File: src/rtl/mult_div_unit.sv
// Iterative signed multiply (radix-2 Booth) and signed divide (restoring on magnitudes)
// for the HI/LO register path; one iteration per cycle, 32 iterations per operation.
module mult_div_unit (
  input  logic        clk,
  input  logic        reset,
  input  logic        start_mult,
  input  logic        start_div,
  input  logic [31:0] a,
  input  logic [31:0] b,
  output logic [31:0] hi,
  output logic [31:0] lo,
  output logic        busy,
  output logic        done,
  output logic        div_zero,
  output logic [1:0]  dbg_state_o
);

  // Handshake: start_mult/start_div are single-cycle requests sampled when the
  // unit can accept (IDLE, or the FINISH cycle that returns to IDLE); there is no
  // ready signal and no queuing, so a request arriving while busy is dropped.
  // done and div_zero are one-cycle registered pulses with no back-pressure.

  typedef enum logic [1:0] {
    IDLE   = 2'd0,
    MULT   = 2'd1,
    DIV    = 2'd2,
    FINISH = 2'd3
  } state_t;

  state_t      state_q;
  logic [5:0]  count_q;
  logic [32:0] acc_q;      // Booth upper half, or partial remainder
  logic [31:0] q_q;        // Booth multiplier / low product, or quotient
  logic [31:0] m_q;        // multiplicand, or divisor magnitude
  logic        q1_q;       // Booth q(-1) bit
  logic        neg_quo_q;
  logic        neg_rem_q;
  logic [31:0] hi_q;
  logic [31:0] lo_q;
  logic        busy_q;
  logic        done_q;
  logic        dz_q;

  logic [32:0] m_ext;
  logic [32:0] booth_sum;
  logic [32:0] rem_sh;
  logic [32:0] trial;
  logic [32:0] rem_n;
  logic [31:0] quo_n;
  logic [31:0] quo_fix;
  logic [31:0] rem_fix;
  logic [31:0] a_mag;
  logic [31:0] b_mag;
  logic        last_iter;
  logic        can_start;

  always_comb begin
    m_ext = {m_q[31], m_q};
    case ({q_q[0], q1_q})
      2'b01:   booth_sum = acc_q + m_ext;
      2'b10:   booth_sum = acc_q - m_ext;
      default: booth_sum = acc_q;
    endcase

    // Remainder never exceeds 2^32-1 after the shift, so bit 32 of the
    // trial subtraction is a reliable borrow flag.
    rem_sh = {acc_q[31:0], q_q[31]};
    trial  = rem_sh - {1'b0, m_q};
    if (!trial[32]) begin
      rem_n = trial;
      quo_n = {q_q[30:0], 1'b1};
    end else begin
      rem_n = rem_sh;
      quo_n = {q_q[30:0], 1'b0};
    end
    quo_fix = neg_quo_q ? (32'd0 - quo_n) : quo_n;
    rem_fix = neg_rem_q ? (32'd0 - rem_n[31:0]) : rem_n[31:0];

    a_mag     = a[31] ? (32'd0 - a) : a;
    b_mag     = b[31] ? (32'd0 - b) : b;
    last_iter = (count_q == 6'd31);
    can_start = (state_q == IDLE) || ((state_q == FINISH) && done_q);
  end

  always_ff @(posedge clk) begin
    if (reset) begin
      state_q   <= IDLE;
      count_q   <= 6'd0;
      acc_q     <= 33'd0;
      q_q       <= 32'd0;
      m_q       <= 32'd0;
      q1_q      <= 1'b0;
      neg_quo_q <= 1'b0;
      neg_rem_q <= 1'b0;
      hi_q      <= 32'd0;
      lo_q      <= 32'd0;
      busy_q    <= 1'b0;
      done_q    <= 1'b0;
      dz_q      <= 1'b0;
    end else begin
      done_q <= 1'b0;
      dz_q   <= 1'b0;

      case (state_q)
        IDLE: begin
        end
        MULT: begin
          acc_q <= {booth_sum[32], booth_sum[32:1]};
          q_q   <= {booth_sum[0], q_q[31:1]};
          q1_q  <= q_q[0];
          if (last_iter) state_q <= FINISH;
          else           count_q <= count_q + 6'd1;
        end
        DIV: begin
          if (last_iter) begin
            acc_q   <= {1'b0, rem_fix};
            q_q     <= quo_fix;
            state_q <= FINISH;
          end else begin
            acc_q   <= rem_n;
            q_q     <= quo_n;
            count_q <= count_q + 6'd1;
          end
        end
        FINISH: begin
          // First FINISH cycle publishes the result; the second returns to IDLE.
          if (!done_q) begin
            hi_q   <= acc_q[31:0];
            lo_q   <= q_q;
            done_q <= 1'b1;
          end else begin
            state_q <= IDLE;
            busy_q  <= 1'b0;
          end
        end
        default: state_q <= IDLE;
      endcase

      if (can_start && start_mult) begin
        state_q <= MULT;
        busy_q  <= 1'b1;
        count_q <= 6'd0;
        acc_q   <= 33'd0;
        q_q     <= b;
        m_q     <= a;
        q1_q    <= 1'b0;
      end else if (can_start && start_div) begin
        if (b == 32'd0) begin
          dz_q    <= 1'b1;
          state_q <= IDLE;
          busy_q  <= 1'b0;
        end else begin
          state_q   <= DIV;
          busy_q    <= 1'b1;
          count_q   <= 6'd0;
          acc_q     <= 33'd0;
          q_q       <= a_mag;
          m_q       <= b_mag;
          q1_q      <= 1'b0;
          neg_quo_q <= a[31] ^ b[31];
          neg_rem_q <= a[31];
        end
      end
    end
  end

  assign hi          = hi_q;
  assign lo          = lo_q;
  assign busy        = busy_q;
  assign done        = done_q;
  assign div_zero    = dz_q;
  assign dbg_state_o = state_q;

endmodule
File: config.mk
export PLATFORM = ihp-sg13g2
export DESIGN_NAME = mult_div_unit
export DESIGN_NICKNAME = d
export VERILOG_FILES = /design/src/rtl/mult_div_unit.sv
export SDC_FILE = /design/constraint.sdc
export NUM_CORES = 1
export LEC_CHECK = 0
export ABC_AREA = 1
export BUFFER_PORTS_ARGS = -buffer_cell sg13g2_buf_1
export CAP_MARGIN = 20
export CORE_MARGIN = 22
export CORE_UTILIZATION = 50
export CTS_CLUSTER_DIAMETER = 60
export DETAILED_ROUTE_END_ITERATION = 10
export PLACE_DENSITY = 0.72
export SLEW_MARGIN = 20
export SYNTH_ARGS = -nofsm -noshare
export SYNTH_HDL_FRONTEND = slang
export SYNTH_SLANG_ARGS = --single-unit
File: constraint.sdc
create_clock -name clk -period 3.85 [get_ports clk]
set_input_delay 0.5775 -clock clk [delete_from_list [all_inputs] [get_ports clk]]
set_output_delay 0.5775 -clock clk [all_outputs]
set_load 0.02 [all_outputs]
==> impl_results.md, run 1 <==
- Status: finished with violations
- Failing checks: max-fanout violations, negative setup slack
- CP most frequent cell: nand2_2
- I/O pins: 137
- Mapped cell area: 26600 um2
- CTS tree: done
- Tapcell Cnt: 0
- CP delay by family, top: simple AND/OR/NAND/NOR gates
- Hold_buf cts: 0
- Sink Count: 175
- NetSw: 4.58 mW
- DRC Markers: 0
- IO buf count: 136
- Clk pwr share: 0.170
- Multi-input logic area: 15200 um2
- Clock tree root buffer cell: buf_8
- Clk Latency, worst-skew pair: 380 ps
- Vias in the first global route: 16900
- Startpoint types: flop
- Sw frac: 0.403
- Antenna Cells: 0
- Ys Warns: 1
- Power Internal: 6.77 mW
- Power, Total: 11.3 mW
- Grt total ovfl: 0
- Core box area: 52100 um2
- Initial antenna violation count: 0
- DR vias/cell: 5.83
- Final Wtd Congestion: 0.531
- Die H: 274 um
- CP max FO: 5
- Predominant post-synthesis flop cell: dfrbpq_1
- Std cell rows: 60
- Detailed placement HPWL: 55700 um
- Drt first pass iters: 7
- WL/cell: 23.8 um
- Skew final: 9.15 ps
- Finished Cell Area: 34300 um2
- GRT Util Overall: 0.126
- Die Wd: 274 um
- Comb pwr share: 0.542
- RSZ-0062 raised after global routing: yes
- Area grow syn2layout: 29.0%
- CP max stage cell: dfrbpq_2
- Max_cap viols: 0
- Max-fanout violation count: 1
- Initial DRC Count: 1353
- Die area: 75300 um2
- Worst Slack Setup Final: -351 ps
- FILL cells: 2755
- Post-synth top area share: 0.323
- Final count of negative-setup-slack endpoints: 34
- Share of layout cells above drive strength 1: 0.0783
- Leak: 1290 nW
- Yosys reg bits: 175
- Clock slew at reported path FFs: 30 ps
- Crit Path Category: flop to flop
- Largest net degree at the start of global routing: 17
- WP buf/inv: 5
- Htree depth: 5
- Via count: 18100
- Distinct cells, synth: 34
- Placed instance area: 30500 um2
- Relative slew slack: 0.825
- Synth top area cells: dfrbpq_1, a21oi_1, nand2_1
- Flop pwr share: 0.288
- Synth Instances: 2243
- Syn avg cell area: 11.8 um2
- Longest Clk Path Bufs: 3
- Peak VDD IR: 0.0109 V
- Final Max Tran Viols: 0
- Cts bufs inserted: 49
- Fin crit share: 1.09
- Worst Hold Class: flop to flop
- Area leader, netlist: dfrbpq_1
- Crit end category: flop
- Setup slack at placement: -320 ps
- Min Tclk post-route: 4200 ps
- Number of nets in the layout: 3159
- Starting Density: 0.509
- Power density over the cells: 331 nW/um2
- Sequential area share after synthesis: 0.323
- CP max stage delay: 200 ps
- Critical path arrival: 4440 ps
- First-pass GRT wire length: 114000 um
- FF-to-FF path depth: 44
- Crit path depth: 44
- Worst slew pin tran: 440 ps
- Critical Path RT: 4090 ps
- Antenna Nets Post-Route: 0
- Hold Path Depth: 1
- Post-Route WL: 73800 um
- Max Freq: 238 MHz
- Storage element area: 8580 um2
- Final Hold Fails: 0
==> registers in the layout (all words and copies together) (netlist names) <==
signal	cells
busy	1
neg_rem_q	1
q_q	32
count_q	6
lo	32
div_zero	1
q1_q	1
hi	32
neg_quo_q	1
m_q	32
done	1
dbg_state_o	2
acc_q	33
==> through the flow <==
stage / util / setup TNS, ps / cells / hold slack [ps]
2_1_floorplan: - / 0 / 2417 / 265
3_3_place_gp: 0.584 / -12690 / 2791 / 290
3_5_place_dp: 0.584 / -22510 / 2791 / 302
4_1_cts: 0.654 / -2090 / 3116 / 310
5_1_grt: 0.657 / -21330 / 3104 / 330
6_report: 0.657 / -7760 / 3104 / 311
==> layout by cell type, fill, tap and decap left out <==
cell	netlist	layout
and2_1	13	13
nand3b_1	21	21
nor4_1	3	3
a221oi_1	28	28
buf_4	10	15
buf_2	23	40
nand2b_2	0	2
nand2_2	34	69
o21ai_1	222	222
buf_8	6	37
nor2b_2	0	2
dfrbpq_1	175	169
tiehi	1	175
nor2b_1	20	18
or2_1	3	3
a21oi_1	277	264
nor3_2	5	8
buf_1	153	756
inv_4	2	2
inv_1	263	275
dfrbpq_2	0	6
a21oi_2	2	15
a22oi_1	90	90
xnor2_1	105	105
nor2_1	209	195
xor2_1	23	23
nor3_1	18	15
nand3_1	123	123
inv_2	4	7
nor2_2	9	23
nand2b_1	60	58
buf_16	0	16
and3_1	2	2
nand4_1	8	8
inv_8	1	1
or3_1	1	1
a21o_1	7	7
nand2_1	322	287
==> worst reg2reg max path: cells and delay by family (launching register included) <==
| family | cells | stage delay [ps] |
|---|---|---|
| AO/OA/AOI/OAI | 4 | 370 |
| buffers and inverters | 5 | 480 |
| flip-flops | 1 | 200 |
| AND/OR/NAND/NOR | 35 | 3020 |
==> timing repair <==
action	in CTS	in global routing
gates resized for setup	35	72
endpoints found under the setup margin	25	108
setup buffers	263	47
pin swaps	30	58
==> worst paths after layout <==
| path | startpoint | to | slack (ps) |
|---|---|---|---|
| min reg2reg | count_q[5]$_SDFF_PP0_ | count_q[4]$_SDFF_PP0_ | 310 |
| max reg2reg | acc_q[0]$_SDFF_PP0_ | acc_q[25]$_SDFF_PP0_ | -350 |
| max | acc_q[0]$_SDFF_PP0_ | acc_q[25]$_SDFF_PP0_ | -350 |
| min | count_q[5]$_SDFF_PP0_ | count_q[4]$_SDFF_PP0_ | 310 |
==> area by class of cell <==
class | count | area share
Multi-Input combinational cell | 1605 | 0.442
Sequential cell | 175 | 0.251
Timing Repair Buffer | 815 | 0.180
Inverter | 270 | 0.0440
Clock buffer | 49 | 0.0439
Tie cell | 175 | 0.0371
Clock inverter | 15 | 0.00238
==> power by group through the flow <==
stage,combinational (mW),sequential (mW),clock (mW)
6_report,6.15,3.27,1.92
3_3_place_gp,4.90,3.28,0
5_1_grt,6.78,3.31,2.00
4_1_cts,5.74,3.27,1.93
3_5_place_dp,5.07,3.29,0
2_1_floorplan,3.65,3.17,0
==> kinds of logic after synthesis <==
| kind of cell | share of synthesized area |
|---|---|
| AOI/OAI and AO/OA | 0.227 |
| buffers and inverters | 0.117 |
| xor gates and xnor gates | 0.0700 |
| other | 0.000273 |
| DFF | 0.323 |
| and+or+nand+nor | 0.263 |
==> synthesized netlist by cell type (all sizes together), types with 13 or more instances <==
cell type  instances
nor3              23
and2              13
buf              192
nand2            356
a21oi            279
nand3            123
nor2             218
xnor2            105
nor2b             20
dfrbpq           175
xor2              23
a22oi             90
nand3b            21
inv              270
a221oi            28
o21ai            222
nand2b            60
==> per-layer routing <==
metal / vias to the layer above / wire, um / GRT usage
Metal1: 9015 / - / -
Metal2: 8082 / 36300 / 0.320
Metal3: 982 / 30800 / 0.190
Metal4: 15 / 6550 / 0.00904
Metal5: - / 132 / 0
No activity file was read; power rests on OpenSTA's default activity.
==> run 2, diff against run 1 <==
--- a/config.mk
+++ b/config.mk
@@ -12,7 +12,7 @@
 export CORE_UTILIZATION = 50
 export CTS_CLUSTER_DIAMETER = 60
 export DETAILED_ROUTE_END_ITERATION = 10
-export PLACE_DENSITY = 0.72
+export PLACE_DENSITY = 0.69
 export SLEW_MARGIN = 20
 export SYNTH_ARGS = -nofsm -noshare
 export SYNTH_HDL_FRONTEND = slang
==> constraint.sdc (replaced) <==
create_clock -name clk -period 4.85 [get_ports clk]
set_input_delay 0.7275 -clock clk [delete_from_list [all_inputs] [get_ports clk]]
set_output_delay 0.7275 -clock clk [all_outputs]
set_load 0.02 [all_outputs]
==> impl_results.md, run 2 (synthesis gave the netlist of run 1 again) <==
- Status: finished with violations
- Failing checks: max-fanout violations
- Largest net degree at the start of global routing: 17 (unchanged)
- Starting Density: 0.509 (unchanged)
- Final Wtd Congestion: 0.513 (-3.4%)
- Longest Clk Path Bufs: 3 (unchanged)
- I/O pins: 137 (unchanged)
- Core box area: 52100 um2 (unchanged)
- Final cell utilization of the core: 0.578 (-0.0793)
- Vias in the first global route: 14900 (-12%)
- Most common cell after layout, fill and taps aside: nand2_1
- Std cell rows: 60 (unchanged)
- Metal3 wire len: 28000 um (-9.2%)
- Crit end category: flop
- DR vias/cell: 6.08 (+4.3%)
- Area grow syn2layout: 13.5%
- Flop pwr share: 0.328 (+0.040)
- Hold Path Depth: 2 (+1)
- Number of nets in the layout: 2654 (-16%)
- Initial DRC Count: 1088 (-20%)
- Worst slew pin tran: 545 ps (+105 ps)
- Via count: 15800 (-13%)
- Tapcell Cnt: 0 (unchanged)
- Largest register by flop count: acc_q
- Clk pwr share: 0.192 (+0.022)
- CP most frequent cell: nand2_2
- Die area: 75300 um2 (unchanged)
- Final Hold Fails: 0 (unchanged)
- NetSw: 3.20 mW (-30%)
- First-pass GRT wire length: 102000 um (-11%)
- Hold_buf cts: 0 (unchanged)
- Clock slew at reported path FFs: 30 ps (about the same)
- Detailed placement HPWL: 53800 um (-3.5%)
- Sink Count: 175 (unchanged)
- Power Internal: 4.72 mW (-30%)
- WL/cell: 25.6 um (+7.5%)
- Placed instance area: 28400 um2 (-6.8%)
- Htree depth: 5 (unchanged)
- Fin crit share: 0.927 (-0.164)
- Max_cap viols: 0 (unchanged)
- CP max FO: 4 (-1)
- Post-Route WL: 66400 um (-10%)
- Startpoint types: flop
- Die H: 274 um (unchanged)
- DRC Markers: 0 (unchanged)
- IO buf count: 136 (unchanged)
- Peak VDD IR: 0.0147 V (+36%)
- Most frequent cells in the layout: nand2_1, buf_1, inv_1
- CTS tree: done
- Max reg flops: 33 (unchanged)
- RSZ-0062 raised after global routing: yes
- Max Freq: 222 MHz (-6.5%)
- Crit Path Category: flop to flop
- Antenna Nets Post-Route: 0 (unchanged)
- Antenna Cells: 0 (unchanged)
- Critical Path RT: 5100 ps (+1010 ps)
- Metal2 Wirelength: 33500 um (-7.6%)
- Comb pwr share: 0.479 (-0.063)
- Die Wd: 274 um (unchanged)
- Relative slew slack: 0.783 (-0.0419)
- FF-to-FF path depth: 50 (+14%)
- Sw frac: 0.404 (about the same)
- Final Max Tran Viols: 0 (unchanged)
- Clk Latency, worst-skew pair: 380 ps (about the same)
- Cts bufs inserted: 49 (unchanged)
- Initial antenna violation count: 0 (unchanged)
- FILL cells: 3047 (+11%)
- Skew final: 7.83 ps (-1.33 ps)
- Hold slack: 313 ps (+2.32 ps)
- Max-fanout violation count: 1 (unchanged)
- Min Tclk post-route: 4490 ps (+294 ps)
- CP max stage cell: dfrbpq_2
- Setup TNS: 0 ps (+7760 ps)
- Worst Hold Class: flop to flop
- Drt first pass iters: 5 (-2)
- GRT Util Overall: 0.113 (-0.0128)
- Routed length on Metal4: 4810 um (-27%)
- CP max stage delay: 250 ps (+50 ps)
- Setup slack at placement: 96.6 ps (+417 ps)
- Power density over the cells: 263 nW/um2 (-21%)
- Share of layout cells above drive strength 1: 0.0481 (-0.0302)
- Critical path arrival: 4750 ps (+310 ps)
- Grt total ovfl: 0 (unchanged)
- Finished Cell Area: 30100 um2 (-12%)
- Leak: 1490 nW (+16%)
- Worst Slack Setup Final: 355 ps (+706 ps)
- Clock tree root buffer cell: buf_8
- Final count of negative-setup-slack endpoints: 0 (-100%)
==> run 2: changes by cell type in the layout (fill, tap and decap cells not counted), moves of 13 or more <==
cell,before,now
buf_2,40,9
a21oi_2,15,2
nand2_1,287,321
buf_1,756,296
nor2_1,195,209
a21oi_1,264,277
nor2_2,23,9
nand2_2,69,35
==> run 2: metal layers <==
layer	track usage	part of all wire
Metal4	0.00643	0.072
Metal2	0.289	0.50
Metal3	0.171	0.42
Metal5	0	0.0012
==> run 2: stage by stage <==
stage | power, mW | std cells
after global routing | 8.44 | 2599
after CTS | 7.78 | 2583
after global placement | 6.13 | 2519
after floorplan | 5.41 | 2417
final | 7.91 | 2599
after detailed placement | 6.23 | 2519
==> run 2: final timing paths <==
| kind | start | to | slack [ps] |
|---|---|---|---|
| setup / recovery | q_q[31]$_SDFF_PP0_ | q_q[29]$_SDFF_PP0_ | 360 |
| hold reg to reg | count_q[4]$_SDFF_PP0_ | count_q[4]$_SDFF_PP0_ | 310 |
| setup reg to reg | q_q[31]$_SDFF_PP0_ | q_q[29]$_SDFF_PP0_ | 360 |
| hold / removal | count_q[4]$_SDFF_PP0_ | count_q[4]$_SDFF_PP0_ | 310 |
==> run 2: layout make-up <==
cell class	instances	area [um2]	share of cell area
multi-input combinational	1605	14900	0.494
sequential	175	8580	0.285
timing repair buffer	310	2310	0.0767
clock buffer	49	1500	0.0499
inverter	270	1500	0.0498
tie	175	1270	0.0422
clock inverter	15	81.6	0.00271
==> run 2: worst max-delay path: cells and delay by family (launching register included) <==
family | cells | cell delay [ps]
and+or+nand+nor | 43 | 3480
DFF | 1 | 250
AOI/OAI and AO/OA | 4 | 350
buffers and inverters | 3 | 260
==> run 2: timing repair <==
| item | CTS | global route |
|---|---|---|
| gates resized for setup | 0 | 9 |
| setup buffers | 0 | 16 |
| setup endpoints to repair | 0 | 47 |
==> run 2: power by group through the flow <==
stage                     logic, mW  clock network, mW  registers (mW)
after floorplan                2.90                  0            2.51
after global placement         3.52                  0            2.61
after detailed placement       3.62                  0            2.61
after CTS                      3.65               1.54            2.60
after global routing           4.21               1.60            2.63
final                          3.79               1.52            2.60
==> run 3, diff against run 2 <==
--- a/config.mk
+++ b/config.mk
@@ -6,7 +6,7 @@
 export NUM_CORES = 1
 export LEC_CHECK = 0
 export ABC_AREA = 1
-export BUFFER_PORTS_ARGS = -buffer_cell sg13g2_buf_1
+export BUFFER_PORTS_ARGS = -buffer_cell sg13g2_buf_4
 export CAP_MARGIN = 20
 export CORE_MARGIN = 22
 export CORE_UTILIZATION = 50
==> impl_results.md, run 3 (synthesis gave the netlist of run 1 again) <==
- Power, Total: 8.00 mW (+1.1%)
- Hold slack: 301 ps (-12.1 ps)
- Antenna Cells: 0 (unchanged)
- Clk Latency, worst-skew pair: 380 ps (about the same)
- DRC Markers: 0 (unchanged)
- I/O pins: 137 (unchanged)
- Cts bufs inserted: 49 (unchanged)
- Most frequent cells in the layout: nand2_1, inv_1, a21oi_1
- Worst Slack Setup Final: 373 ps (+17.9 ps)
- Relative slew slack: 0.721 (-0.0616)
- WL/cell: 25.5 um (-0.36%)
- Area grow syn2layout: 16.9%
- Max-fanout violation count: 1 (unchanged)
- HP Start: count_q[5]$_SDFF_PP0_
- Worst slew pin tran: 699 ps (+155 ps)
- Final cell utilization of the core: 0.595 (+0.0173)
- Worst r2r src: m_q[0]$_SDFFE_PP0P_
- Final count of negative-setup-slack endpoints: 0 (unchanged)
- Failing checks: max-fanout violations
- Max Freq: 223 MHz (+0.40%)
- Final Non-Filler Cells: 2591 (-0.31%)
- FF-to-FF path depth: 45 (-10%)
- Antenna Nets Post-Route: 0 (unchanged)
- Startpoint types: primary input
- Max reg flops: 33 (unchanged)
- Fin crit share: 0.923 (-0.00370)
- CP max stage cell: buf_1
- Reg2reg end: acc_q[29]$_SDFF_PP0_
- Worst Hold Class: flop to flop
- Share of layout cells above drive strength 1: 0.101 (+0.0530)
- Die Wd: 274 um (unchanged)
- Initial antenna violation count: 0 (unchanged)
- Placed instance area: 29300 um2 (+3.2%)
- Initial DRC Count: 1074 (-1.3%)
- Peak VDD IR: 0.0119 V (-19%)
- Crit end category: flop
- GRT Util Overall: 0.112 (-0.000765)
- Critical Path RT: 5090 ps (about the same)
- Status: finished with violations
- Final Hold Fails: 0 (unchanged)
- Clock slew at reported path FFs: 30 ps (about the same)
- IO buf count: 136 (unchanged)
- Sink Count: 175 (unchanged)
- Power density over the cells: 258 nW/um2 (-1.8%)
- Final Wtd Congestion: 0.519 (+1.1%)
- DR vias/cell: 6.06 (-0.31%)
- Number of nets in the layout: 2646 (-0.30%)
- Min Tclk post-route: 4480 ps (-17.9 ps)
- CP max stage delay: 170 ps (-80 ps)
- CTS tree: done
- Setup TNS: 0 ps (unchanged)
- Final Max Tran Viols: 0 (unchanged)
- Longest Clk Path Bufs: 3 (unchanged)
- Placed insts: 2511 (-0.32%)
- Drt first pass iters: 5 (unchanged)
- Hold_buf cts: 0 (unchanged)
- Crit Path Category: primary input to flop
- Die area: 75300 um2 (unchanged)
- CP max FO: 8 (+4)
- R2R setup slack: 380 ps (+20 ps)
- Starting Density: 0.509 (unchanged)
- Most common cell after layout, fill and taps aside: nand2_1
- Std cell rows: 60 (unchanged)
- Via count: 15700 (-0.62%)
- Core box area: 52100 um2 (unchanged)
- Max_cap viols: 0 (unchanged)
- Die H: 274 um (unchanged)
- Hold Path Depth: 1 (-1)
- Leak: 1470 nW (-1.7%)
- Critical path arrival: 4720 ps (-30 ps)
- Tapcell Cnt: 0 (unchanged)
- Htree depth: 5 (unchanged)
- Setup slack at placement: 131 ps (+34.4 ps)
- Detailed placement HPWL: 53900 um (+0.20%)
- FILL cells: 2981 (-2.2%)
- Largest register by flop count: acc_q
- CP most frequent cell: nor2_1
- First-pass GRT wire length: 101000 um (-0.39%)
- Vias in the first global route: 15000 (+0.31%)
- Hold Path Sink: count_q[4]$_SDFF_PP0_
- Post-Route WL: 66000 um (-0.66%)
- Clock tree root buffer cell: buf_8
- Grt total ovfl: 0 (unchanged)
- Largest net degree at the start of global routing: 17 (unchanged)
- Skew final: 11.5 ps (+3.63 ps)
- Finished Cell Area: 31000 um2 (+3.0%)
==> run 3: worst max-delay path by stage <==
stage                                    from               endpoint  slack (ps)  cells after the start
final                                    b[1]     q_q[14]$_SDFF_PP0_         370                     41
after global routing      m_q[0]$_SDFFE_PP0P_   acc_q[29]$_SDFF_PP0_         -50                     45
after CTS                  q_q[31]$_SDFF_PP0_   acc_q[29]$_SDFF_PP0_         180                     41
after detailed placement                 b[1]     q_q[14]$_SDFF_PP0_         130                     41
after global placement                   b[1]     q_q[12]$_SDFF_PP0_         240                     41
after floorplan                          b[0]  count_q[5]$_SDFF_PP0_         990                     40
==> run 3: power by group <==
part / switching (mW) / internal, mW
Combinational: 2.44 / 1.43
Sequential: 0.229 / 2.37
Clock: 0.535 / 0.989
==> run 3: area by class of cell <==
type / count / area [um2] / area share
multi-input combinational: 1605 / 14900 / 0.479
inverter: 270 / 1500 / 0.0484
timing repair buffer: 302 / 3220 / 0.104
clock inverter: 15 / 81.6 / 0.00263
tie: 175 / 1270 / 0.0409
sequential: 175 / 8580 / 0.276
clock buffer: 49 / 1500 / 0.0485
==> run 3: what timing repair did <==
action	CTS	global route
setup buffers	0	16
setup endpoints to repair	0	23
resized for setup	0	11
==> run 3: routing by layer <==
layer,share of wire,wire length [um],global-route usage,up-vias
Metal1,-,-,-,7986
Metal2,0.51,33400,0.284,7102
Metal3,0.43,28200,0.174,601
Metal4,0.065,4280,0.00466,12
Metal5,0.0020,135,0,-
==> run 3: critical path: cells and delay by family <==
| family | cells | cell delay [ps] |
|---|---|---|
| AOI/OAI and AO/OA | 3 | 280 |
| and+or+nand+nor | 24 | 2610 |
| buffers and inverters | 14 | 1090 |
